==> config.mk <==
export PLATFORM = ihp-sg13g2
export DESIGN_NAME = program_loader
export DESIGN_NICKNAME = d
export VERILOG_FILES = /design/src/rtl/program_loader.sv
export SDC_FILE = /design/constraint.sdc
export NUM_CORES = 1
export LEC_CHECK = 0
export BUFFER_PORTS_ARGS = -buffer_cell sg13g2_buf_4
export CAP_MARGIN = 20
export CORE_ASPECT_RATIO = 1.4
export CORE_MARGIN = 20
export CORE_UTILIZATION = 50
export DETAILED_ROUTE_END_ITERATION = 8
export PLACE_DENSITY = 0.72
export SETUP_SLACK_MARGIN = 0.15
export SLEW_MARGIN = 20
export SYNTH_ARGS = -nofsm -noshare
export SYNTH_HDL_FRONTEND = slang
export SYNTH_SLANG_ARGS = --single-unit
==> constraint.sdc <==
create_clock -name clk_i -period 1.54 [get_ports clk_i]
set_clock_uncertainty 0.1 [all_clocks]
set_input_delay 0.308 -clock clk_i [delete_from_list [all_inputs] [get_ports clk_i]]
set_output_delay 0.308 -clock clk_i [all_outputs]
set_load 0.005 [all_outputs]
==> src/rtl/program_loader.sv <==
// Purpose : byte-stream boot loader; parses {LEN_LO, LEN_HI, N x (DATA_LO, DATA_HI), CHK}
//           and writes each halfword into CPU program memory, holding the CPU in reset until
//           a frame completes with a good checksum.
// Latency : write strobe 1 cycle after the DATA_HI transfer (max 1 halfword / 3 cycles);
//           cpu_reset_o drops 1 cycle after a matching CHK transfer.
// Backpressure: byte_ready_o is a pure function of state (high only in LEN_LO, LEN_HI,
//           DATA_LO, DATA_HI, CHK); the loader waits indefinitely for byte_valid_i.
//
// Ports:
//   clk_i, reset_i           clock, synchronous active-low reset
//   start_i                  begin a load (honoured in IDLE, DONE, ERROR only)
//   byte_i/_valid_i/_ready_o incoming framed byte stream, valid/ready handshake
//   program_mem_write_en_o   one-cycle write strobe per halfword
//   instruction_o            halfword being written
//   instruction_addr_o       write address (BASE_ADDR + k*ADDR_STEP, wraps mod 2^32)
//   cpu_reset_o              active-high CPU reset, low only in DONE
//   done_o / error_o         levels: good load / bad checksum or oversize length
module program_loader #(
  parameter logic [31:0] BASE_ADDR     = 32'h0000_0000,
  parameter logic [31:0] ADDR_STEP     = 32'd2,
  parameter int unsigned MAX_HALFWORDS = 1024
) (
  input  logic        clk_i,
  input  logic        reset_i,
  input  logic        start_i,
  input  logic [7:0]  byte_i,
  input  logic        byte_valid_i,
  output logic        byte_ready_o,
  output logic        program_mem_write_en_o,
  output logic [15:0] instruction_o,
  output logic [31:0] instruction_addr_o,
  output logic        cpu_reset_o,
  output logic        done_o,
  output logic        error_o
);

  typedef enum logic [3:0] {
    ST_IDLE,
    ST_LEN_LO,
    ST_LEN_HI,
    ST_DATA_LO,
    ST_DATA_HI,
    ST_WRITE,
    ST_CHK,
    ST_DONE,
    ST_ERROR
  } state_e;

  state_e      state_q, state_d;
  logic [15:0] count_q, count_d;   // halfwords still to be written
  logic [7:0]  lo_q, lo_d;         // low byte latch, shared by length and data phases
  logic [7:0]  chk_q, chk_d;       // running XOR of payload bytes
  logic [15:0] instr_q, instr_d;
  logic [31:0] addr_q, addr_d;

  logic        xfer;
  logic [15:0] len_w;

  assign xfer  = byte_valid_i & byte_ready_o;
  assign len_w = {byte_i, lo_q};

  always_ff @(posedge clk_i) begin
    if (!reset_i) begin
      state_q <= ST_IDLE;
      count_q <= 16'd0;
      lo_q    <= 8'd0;
      chk_q   <= 8'd0;
      instr_q <= 16'd0;
      addr_q  <= BASE_ADDR;
    end else begin
      state_q <= state_d;
      count_q <= count_d;
      lo_q    <= lo_d;
      chk_q   <= chk_d;
      instr_q <= instr_d;
      addr_q  <= addr_d;
    end
  end

  always_comb begin
    state_d                = state_q;
    count_d                = count_q;
    lo_d                   = lo_q;
    chk_d                  = chk_q;
    instr_d                = instr_q;
    addr_d                 = addr_q;
    byte_ready_o           = 1'b0;
    program_mem_write_en_o = 1'b0;

    case (state_q)
      ST_IDLE, ST_DONE, ST_ERROR: begin
        if (start_i) begin
          addr_d  = BASE_ADDR;
          chk_d   = 8'd0;
          count_d = 16'd0;
          state_d = ST_LEN_LO;
        end
      end

      ST_LEN_LO: begin
        byte_ready_o = 1'b1;
        if (xfer) begin
          lo_d    = byte_i;
          state_d = ST_LEN_HI;
        end
      end

      ST_LEN_HI: begin
        byte_ready_o = 1'b1;
        if (xfer) begin
          count_d = len_w;
          if (32'(len_w) > MAX_HALFWORDS) begin
            state_d = ST_ERROR;
          end else if (len_w == 16'd0) begin
            state_d = ST_CHK;
          end else begin
            state_d = ST_DATA_LO;
          end
        end
      end

      ST_DATA_LO: begin
        byte_ready_o = 1'b1;
        if (xfer) begin
          lo_d    = byte_i;
          chk_d   = chk_q ^ byte_i;
          state_d = ST_DATA_HI;
        end
      end

      ST_DATA_HI: begin
        byte_ready_o = 1'b1;
        if (xfer) begin
          instr_d = {byte_i, lo_q};
          chk_d   = chk_q ^ byte_i;
          state_d = ST_WRITE;
        end
      end

      ST_WRITE: begin
        // Address and data are held for the strobe cycle; the address steps on exit
        // so the next halfword sees the advanced value.
        program_mem_write_en_o = 1'b1;
        addr_d                 = addr_q + ADDR_STEP;
        count_d                = count_q - 16'd1;
        state_d                = (count_q == 16'd1) ? ST_CHK : ST_DATA_LO;
      end

      ST_CHK: begin
        byte_ready_o = 1'b1;
        if (xfer) begin
          state_d = (byte_i == chk_q) ? ST_DONE : ST_ERROR;
        end
      end

      default: begin
        state_d = ST_IDLE;
      end
    endcase
  end

  assign instruction_o      = instr_q;
  assign instruction_addr_o = addr_q;
  assign done_o             = (state_q == ST_DONE);
  assign error_o            = (state_q == ST_ERROR);
  // The CPU runs only once a frame has verified.
  assign cpu_reset_o        = (state_q != ST_DONE);

endmodule
==> results of run 1 <==
## power breakdown
group	internal (W)	switching (W)
Sequential	0.00315	0.000124
Combinational	0.000801	0.000984
Clock	0.00158	0.000730
Total	0.00553	0.00184
## cell type report
type                       instances  area (sq um)  area share
clock buffer                      17           749      0.0611
multi-input combinational        454          4740       0.386
timing repair buffer             162          1780       0.145
inverter                          42           234      0.0191
tie                               84           610      0.0497
sequential                        83          4080       0.333
clock inverter                    13          70.8     0.00577
## placed cells by master (no fill, tap or decap), types with 7 or more instances in the layout
| cell | n |
|---|---|
| inv_1 | 54 |
| nand2_1 | 44 |
| nand3b_1 | 8 |
| a21oi_1 | 45 |
| nand2b_1 | 21 |
| nor2_1 | 36 |
| and2_1 | 49 |
| buf_16 | 16 |
| dfrbpq_2 | 10 |
| buf_4 | 67 |
| buf_1 | 71 |
| buf_2 | 19 |
| nand3_1 | 18 |
| nor4_1 | 8 |
| xnor2_1 | 10 |
| nor3_1 | 12 |
| dfrbpq_1 | 73 |
| a21o_1 | 24 |
| o21ai_1 | 54 |
| mux2_1 | 25 |
| a22oi_1 | 18 |
| nand4_1 | 24 |
| nor4_2 | 8 |
| a221oi_1 | 7 |
| tiehi | 83 |
## final timing paths
check,from,endpoint,depth (start not counted)
worst max-delay path,state_q[0],program_mem_write_en_o,5
worst min-delay path,byte_i[3],chk_q[3],3
worst max register to register,instruction_addr_o[14],instruction_addr_o[31],7
worst min register to register,instruction_addr_o[11],instruction_addr_o[11],1
## stage by stage
stage / power (W) / setup slack (ns) / cell area (sq um) / utilization / hold slack (ns)
final: 0.00737 / 0.138 / 12300 / 0.668 / 0.120
after global routing: 0.00768 / 0.0476 / 12300 / 0.668 / 0.113
after CTS: 0.00726 / 0.0501 / 12100 / 0.657 / 0.108
after detailed placement: 0.00487 / 0.0239 / 11000 / 0.601 / 0.208
after global placement: 0.00483 / 0.0616 / 11000 / 0.601 / 0.199
after floorplan: 0.00438 / 0.178 / 10000 / - / 0.190
## worst max-delay path: cells and delay by family, from the launching register on
| kind | cells | cell delay [ns] |
|---|---|---|
| and+or+nand+nor | 2 | 0.24 |
| DFF | 1 | 0.23 |
| buffers and inverters | 3 | 0.23 |
## state kept, by name (all words and copies together), names as in the netlist
signal / flops
chk_q: 8
count_q: 16
instruction_addr_o: 31
instruction_o: 16
lo_q: 8
state_q: 4
## routing by layer
metal   share of wire  vias up  routed length [microns]  global-route usage
Metal4          0.056        2                     1120             0.00228
Metal1              -     2611                        -                   -
Metal3           0.40      203                     7930               0.116
Metal5        0.00040        -                        8                   0
Metal2           0.55     2284                    10900               0.234
## synth_stat cells (23+ instances only)
| cell type | instances | share of area |
|---|---|---|
| dfrbpq_1 | 83 | 0.43 |
| a21o_1 | 24 | 0.032 |
| a21oi_1 | 45 | 0.043 |
| buf_1 | 31 | 0.024 |
| and2_1 | 49 | 0.047 |
| mux2_1 | 25 | 0.048 |
| nand2b_1 | 23 | 0.022 |
| nand4_1 | 24 | 0.028 |
| o21ai_1 | 54 | 0.052 |
| nor2_1 | 39 | 0.030 |
| inv_1 | 42 | 0.024 |
| nand2_1 | 47 | 0.036 |
## logic make-up (layout without fill, tap and decap cells)
group	count (synthesis)	in the layout	share of synthesized area
AND/OR/NAND/NOR	271	271	0.270
XOR/XNOR	10	10	0.0154
buffers and inverters	95	234	0.0736
AO/OA/AOI/OAI	148	148	0.159
multiplexers	25	25	0.0482
flip-flops	83	83	0.432
other	2	84	0.00154
## repair_timing
| action | 4_1_cts | 5_1_grt |
|---|---|---|
| pin swaps | 10 | 11 |
| hold buffers | 0 | 0 |
| setup buffers | 15 | 10 |
| resized for setup | 16 | 31 |
| endpoints found under the setup margin | 54 | 72 |
==> metrics, run 1 <==
layout cell share with drive strength beyond 1 0.171; total grt overflow 0; CP cell instances nor2b_2 -> nand2_2 -> inv_4 -> buf_8 -> buf_4; filler instances 894; outcome finished, violations left; FF+latch count, synth 83; max-slew violations 0; CTS tree built; Reg clk slew, reported paths 0.03 ns; Top FF cell, synth dfrbpq_1; Via-to-Cell Ratio 5.96; Root Driver buf_8; Core Area 0.0184 sq mm; diodes inserted 0; Achievable Freq 713 MHz; Layout Cells excl Fill 855; CP startpoint kind flip-flop; Cell Area, Synth 0.00941 sq mm; antenna violations before repair 0; PwrDens 601 mW/mm^2; Mapped Avg Cell Area 14.8 sq um; wire length per cell 23.3 microns; slowest stage cell on the critical path dfrbpq_2; die width 156 microns; number of well taps 0; CP max FO 8; via count 5100; die height 202 microns; Max VDD drop 13.3 mV; drt first pass iters 4; setup TNS 0 ns; placed cells 800; Worst Max-Slew Pin Slew 0.249 ns; routed wire length 19.9 mm; Rows 42; sequential area share after synthesis 0.432; P_leak 466 nW; CTS HTree Levels 4; CTS buffer count 17; CP Capture Type output pin; pin count of the biggest net entering global routing 17; critical path data arrival time 0.99 ns; DRC 0; delay of the slowest cell on the worst path 0.23 ns; final cycle utilization of the critical path 0.911; post-detail-place hpwl 15.1 mm; Port Buffers 63; remaining antenna violation count after routing 0; worst skew pair latency 0.30 ns; internal reg-to-reg setup slack 0.16 ns; Clock Path Buffers 2; # IOs 65; max-cap viol count 0; failing checks max-fanout violations; max-fanout violation count 1; Yosys cell types 35; fin crit period 1.40 ns; CP Data Required Time 1.13 ns; Initial Util 0.513; worst hold-check path type in2reg; RSZ-0062 raised after global routing true; Synth-to-Final Area Change 30.3%; Slew Limit Headroom 0.901; Final Hold Viols 0; kind of critical path reg2out; yosys warns 1; RePlAce Congestion 0.510; nets 856; # setup viols final 0; Initial DRC Count 324; Mapped Cells 634; total track usage 0.0850; vias in the first global route 4830; die area 0.0316 sq mm; sink count of the clock tree 83; first-pass GRT wire length 30.9 mm
Power figures use the tool's default switching activity.
==> run 2, diff against run 1 <==
--- a/config.mk
+++ b/config.mk
@@ -9,9 +9,11 @@
 export CAP_MARGIN = 20
 export CORE_ASPECT_RATIO = 1.4
 export CORE_MARGIN = 20
-export CORE_UTILIZATION = 50
+export CORE_UTILIZATION = 45
+export CTS_BUF_LIST = sg13g2_buf_4
 export DETAILED_ROUTE_END_ITERATION = 8
-export PLACE_DENSITY = 0.72
+export GPL_TIMING_DRIVEN = 0
+export PLACE_DENSITY = 0.66
 export SETUP_SLACK_MARGIN = 0.15
 export SLEW_MARGIN = 20
 export SYNTH_ARGS = -nofsm -noshare
==> metrics, run 2 (synthesized netlist as in run 1, its figures left out) <==
outcome finished, violations left (unchanged); failing checks max-fanout violations, negative setup slack (was max-fanout violations); antenna violations before repair 0 (unchanged); sw power 0.00195 W (was 0.00184 W); CP Data Required Time 1.60 ns (was 1.13 ns); placed cells 800 (unchanged); Layout Cells excl Fill 927 (was 855); Clk pwr share 0.133 (was 0.313); max-fanout violation count 1 (unchanged); total grt overflow 0 (unchanged); die width 162 microns (was 156 microns); Initial Util 0.464 (was 0.513); diodes inserted 0 (unchanged); kind of critical path reg2reg (was reg2out); worst hold-check path type in2reg (unchanged); vias in the first global route 5114 (was 4830); die area 0.0343 sq mm (was 0.0316 sq mm); sink count of the clock tree 83 (unchanged); Combinational Power Share 0.416 (was 0.242); Via-to-Cell Ratio 6.00 (was 5.96); RePlAce Congestion 0.507 (was 0.510); # setup viols final 7 (was 0); # IOs 65 (unchanged); number of well taps 0 (unchanged); Root Driver buf_4 (was buf_8); CTS HTree Levels 4 (unchanged); final cycle utilization of the critical path 1.03 (was 0.911); setup TNS -0.105 ns (was 0 ns); Slew Limit Headroom 0.895 (was 0.901); Sw Ratio 0.274 (was 0.250); total track usage 0.0914 (was 0.0850); Largest register FFs 31 (unchanged); max-slew violations 0 (unchanged); remaining antenna violation count after routing 0 (unchanged); Achievable Freq 628 MHz (was 713 MHz); CP Capture Type flip-flop (was output pin); CP startpoint kind flip-flop (unchanged); PwrDens 534 mW/mm^2 (was 601 mW/mm^2); wire length per cell 25.2 microns (was 23.3 microns); Rows 44 (was 42); P_leak 534 nW (was 466 nW); Synth-to-Final Area Change 42.1% (was 30.3%); die height 211 microns (was 202 microns); Setup WS post-layout -0.0521 ns (was 0.138 ns); most frequent cells in the layout buf_1, tiehi, buf_4 (was tiehi, dfrbpq_1, buf_1); pin count of the biggest net entering global routing 17 (unchanged); Initial DRC Count 367 (was 324); Port Buffers 54 (was 63); via count 5558 (was 5100); nets 928 (was 856); critical path data arrival time 1.65 ns (was 0.99 ns); CTS buffer count 17 (unchanged); drt first pass iters 4 (unchanged); fin crit period 1.59 ns (was 1.40 ns); most common cell after layout, fill and taps aside buf_1 (was tiehi); CTS tree built (unchanged); DRC 0 (unchanged); post-detail-place hpwl 16.8 mm (was 15.1 mm); worst skew pair latency 0.30 ns (about the same); RSZ-0062 raised after global routing true (unchanged); first-pass GRT wire length 35.4 mm (was 30.9 mm); CP max FO 3 (was 8); Pint 0.00518 W (was 0.00553 W); Hold WS 0.0906 ns (was 0.120 ns); max-cap viol count 0 (unchanged); Core Area 0.0203 sq mm (was 0.0184 sq mm); Worst Max-Slew Pin Slew 0.264 ns (was 0.249 ns); Reg clk slew, reported paths 0.05 ns (was 0.03 ns); routed wire length 23.3 mm (was 19.9 mm); layout cell share with drive strength beyond 1 0.238 (was 0.171); Max VDD drop 15.1 mV (was 13.3 mV); register share of total power 0.450 (was 0.444); Final Hold Viols 0 (unchanged); Clock Path Buffers 2 (unchanged)
run 2: changes by cell type in the layout (fill, tap and decap cells not counted), sizes merged:
| cell | change |
|---|---|
| buf | +72 |
run 2: repair_timing:
item,in CTS,in global routing
setup endpoints to repair,84,86
gates cloned,0,0
hold buffers,0,0
pin swaps,63,31
gates resized for setup,149,42
setup buffers,79,18
run 2: routing by layer:
layer   wire, microns  part of all wire  vias to the layer above  GRT usage
Metal1              -                 -                     2756          -
Metal2          13200              0.56                     2547      0.264
Metal3           8600              0.37                      251      0.114
Metal4           1560             0.067                        4    0.00528
Metal5             19           0.00081                        -          0
run 2: cell type report:
cell class / count / area (sq um)
Multi-Input combinational cell: 454 / 4890
Sequential cell: 83 / 4080
Fill cell: 990 / 6910
Buffer: 53 / 835
Tie cell: 84 / 610
Clock buffer: 17 / 247
Inverter: 42 / 232
Clock inverter: 13 / 70.8
Timing Repair Buffer: 181 / 2410
run 2: final timing paths:
check,slack (ns),to,depth (start not counted),from
setup / recovery,-0.05,state_q[2],15,state_q[1]
hold / removal,0.09,instruction_addr_o[18],3,reset_i
setup reg to reg,-0.05,state_q[2],15,state_q[1]
hold reg to reg,0.22,instruction_o[10],2,instruction_o[10]
run 2: power by group through the flow:
| stage | logic, W | clock network, W | registers, W |
|---|---|---|---|
| 5_1_grt | 0.00315 | 0.00106 | 0.00322 |
| 6_report | 0.00297 | 0.000952 | 0.00321 |
| 4_1_cts | 0.00271 | 0.000982 | 0.00320 |
| 2_1_floorplan | 0.00117 | 0 | 0.00321 |
| 3_5_place_dp | 0.00171 | 0 | 0.00324 |
| 3_3_place_gp | 0.00159 | 0 | 0.00323 |
run 2: worst max-delay path: stages (launching register included):
cell	delay (ns)
dfrbpq_2	0.20
buf_8	0.08
buf_16	0.07
buf_16	0.07
nor2b_2	0.06
buf_1	0.08
buf_1	0.06
buf_1	0.07
buf_1	0.07
buf_1	0.07
buf_1	0.07
buf_1	0.06
buf_1	0.07
o21ai_1	0.07
a21o_1	0.14
a221oi_1	0.14
run 2: metrics by stage:
| step | setup WS (ns) | area, sq um | util | power, W |
|---|---|---|---|---|
| finish | -0.0521 | 13400 | 0.659 | 0.00714 |
| global route | -0.136 | 13400 | 0.659 | 0.00743 |
| CTS | 0.00460 | 13000 | 0.641 | 0.00690 |
| detailed placement | -0.348 | 11000 | 0.543 | 0.00495 |
| global placement | -0.0867 | 10800 | 0.532 | 0.00482 |
| floorplan | 0.178 | 10000 | - | 0.00438 |
==> run 3, diff against run 2 <==
--- a/config.mk
+++ b/config.mk
@@ -13,6 +13,7 @@
 export CTS_BUF_LIST = sg13g2_buf_4
 export DETAILED_ROUTE_END_ITERATION = 8
 export GPL_TIMING_DRIVEN = 0
+export MAX_ROUTING_LAYER = Metal4
 export PLACE_DENSITY = 0.66
 export SETUP_SLACK_MARGIN = 0.15
 export SLEW_MARGIN = 20
==> metrics, run 3 (synthesized netlist as in run 1, its figures left out) <==
outcome finished, violations left (unchanged); failing checks max-fanout violations, negative setup slack (unchanged); Achievable Freq 638 MHz (was 628 MHz); Largest register FFs 31 (unchanged); critical path data arrival time 1.63 ns (was 1.65 ns); post-detail-place hpwl 16.8 mm (unchanged); Final Hold Viols 0 (unchanged); Clock Path Buffers 2 (unchanged); die area 0.0343 sq mm (unchanged); sw power 0.00194 W (was 0.00195 W); first-pass GRT wire length 35.5 mm (was 35.4 mm); fin crit period 1.57 ns (was 1.59 ns); register share of total power 0.451 (was 0.450); Initial DRC Count 396 (was 367); Clk pwr share 0.134 (was 0.133); Setup WS post-layout -0.0271 ns (was -0.0521 ns); WL Metal2 13.1 mm (was 13.2 mm); sink count of the clock tree 83 (unchanged); wire length per cell 25.2 microns (about the same); RePlAce Congestion 0.627 (was 0.507); Via-to-Cell Ratio 5.96 (was 6.00); total track usage 0.127 (was 0.0914); Sw Ratio 0.273 (was 0.274); pin count of the biggest net entering global routing 17 (unchanged); PwrDens 533 mW/mm^2 (was 534 mW/mm^2); post-route cell area 0.0134 sq mm (about the same); total grt overflow 0 (unchanged); max-slew violations 0 (unchanged); Root Driver buf_4 (unchanged); CTS Hold Buffers Added 0 (unchanged); RSZ-0062 raised after global routing true (unchanged); Reg clk slew, reported paths 0.05 ns (about the same); routed wire length 23.3 mm (about the same); Metal4 wire len 1.66 mm (was 1.56 mm); Initial Util 0.464 (unchanged); remaining antenna violation count after routing 0 (unchanged); worst hold-check path type in2reg (unchanged); Combinational Power Share 0.416 (about the same); CTS tree built (unchanged); max-fanout violation count 1 (unchanged); CTS buffer count 17 (unchanged); DRC 0 (unchanged); drt first pass iters 4 (unchanged); number of well taps 0 (unchanged); max-cap viol count 0 (unchanged); Core Area 0.0203 sq mm (unchanged); antenna violations before repair 0 (unchanged); Synth-to-Final Area Change 42.2% (was 42.1%); CP Capture Type flip-flop (unchanged); Pint 0.00518 W (about the same); # IOs 65 (unchanged); nets 928 (unchanged); die height 211 microns (unchanged); setup TNS -0.0388 ns (was -0.105 ns); Max VDD drop 15.1 mV (about the same); Worst Max-Slew Pin Slew 0.269 ns (was 0.264 ns); layout cell share with drive strength beyond 1 0.238 (unchanged); kind of critical path reg2reg (unchanged); P_leak 534 nW (about the same); final cycle utilization of the critical path 1.02 (was 1.03); most common cell after layout, fill and taps aside buf_1 (unchanged); die width 162 microns (unchanged); Port Buffers 54 (unchanged); Rows 44 (unchanged); CP startpoint kind flip-flop (unchanged); CTS HTree Levels 4 (unchanged); via count 5526 (was 5558); CP max FO 3 (unchanged); Metal3 Wirelength 8.62 mm (was 8.60 mm); # setup viols final 2 (was 7); most frequent cells in the layout buf_1, tiehi, buf_4 (unchanged); vias in the first global route 5144 (was 5114); diodes inserted 0 (unchanged); filler instances 988 (was 990); Slew Limit Headroom 0.893 (was 0.895); dpl cell area 0.0110 sq mm (unchanged); CP Data Required Time 1.60 ns (about the same); worst skew pair latency 0.29 ns (was 0.30 ns)
run 3: changes by cell type in the layout (fill, tap and decap cells not counted):
cell	delta
buf_4	-1
buf_8	+1
run 3: what timing repair did:
item                       in CTS  in global routing
resized for setup             149                 43
pin swaps                      63                 31
setup buffers                  79                 18
setup endpoints to repair      84                 86
run 3: worst paths after layout:
kind / slack (ns) / endpoint / from / cells after the start
setup / recovery: -0.03 / state_q[2] / state_q[1] / 15
hold / removal: 0.09 / instruction_addr_o[18] / reset_i / 3
setup reg to reg: -0.03 / state_q[2] / state_q[1] / 15
hold reg to reg: 0.22 / instruction_o[10] / instruction_o[10] / 2
run 3: worst max-delay path, cell delays in order, from the launching register on:
cell,delay [ns]
dfrbpq_2,0.20
buf_8,0.08
buf_16,0.07
buf_16,0.07
nor2b_2,0.06
buf_1,0.08
buf_1,0.06
buf_1,0.07
buf_1,0.07
buf_1,0.07
buf_1,0.06
buf_1,0.06
buf_1,0.07
o21ai_1,0.06
a21o_1,0.13
a221oi_1,0.13
run 3: per-layer routing:
layer,up-vias,global-route usage,share of wire
Metal1,2758,-,-
Metal2,2510,0.263,0.56
Metal3,258,0.115,0.37
Metal4,0,0.00528,0.071
Metal5,-,-,0
run 3: per-stage QoR:
step           setup WS [ns]  cells  utilization  hold WS (ns)  power (W)
5_1_grt               -0.136    927        0.660        0.0749    0.00744
3_5_place_dp          -0.348    800        0.543         0.208    0.00495
6_report             -0.0271    927        0.660        0.0901    0.00713
4_1_cts              0.00460    909        0.641        0.0782    0.00690
3_3_place_gp         -0.0867    770        0.532         0.202    0.00482
2_1_floorplan          0.178    716            -         0.190    0.00438
run 3: cell type report:
class / instances / area (sq um) / area share
clock buffer: 17 / 247 / 0.0184
inverter: 42 / 232 / 0.0174
timing repair buffer: 181 / 2410 / 0.180
buffer: 53 / 835 / 0.0624
clock inverter: 13 / 70.8 / 0.00529
multi-input combinational: 454 / 4890 / 0.365
tie: 84 / 610 / 0.0456
sequential: 83 / 4080 / 0.305
run 3: power groups by stage:
stage | clock, W | sequential (W) | combinational (W)
after detailed placement | 0 | 0.00324 | 0.00171
after CTS | 0.000982 | 0.00320 | 0.00271
after global routing | 0.00106 | 0.00322 | 0.00315
after global placement | 0 | 0.00323 | 0.00159
final | 0.000953 | 0.00321 | 0.00296
after floorplan | 0 | 0.00321 | 0.00117
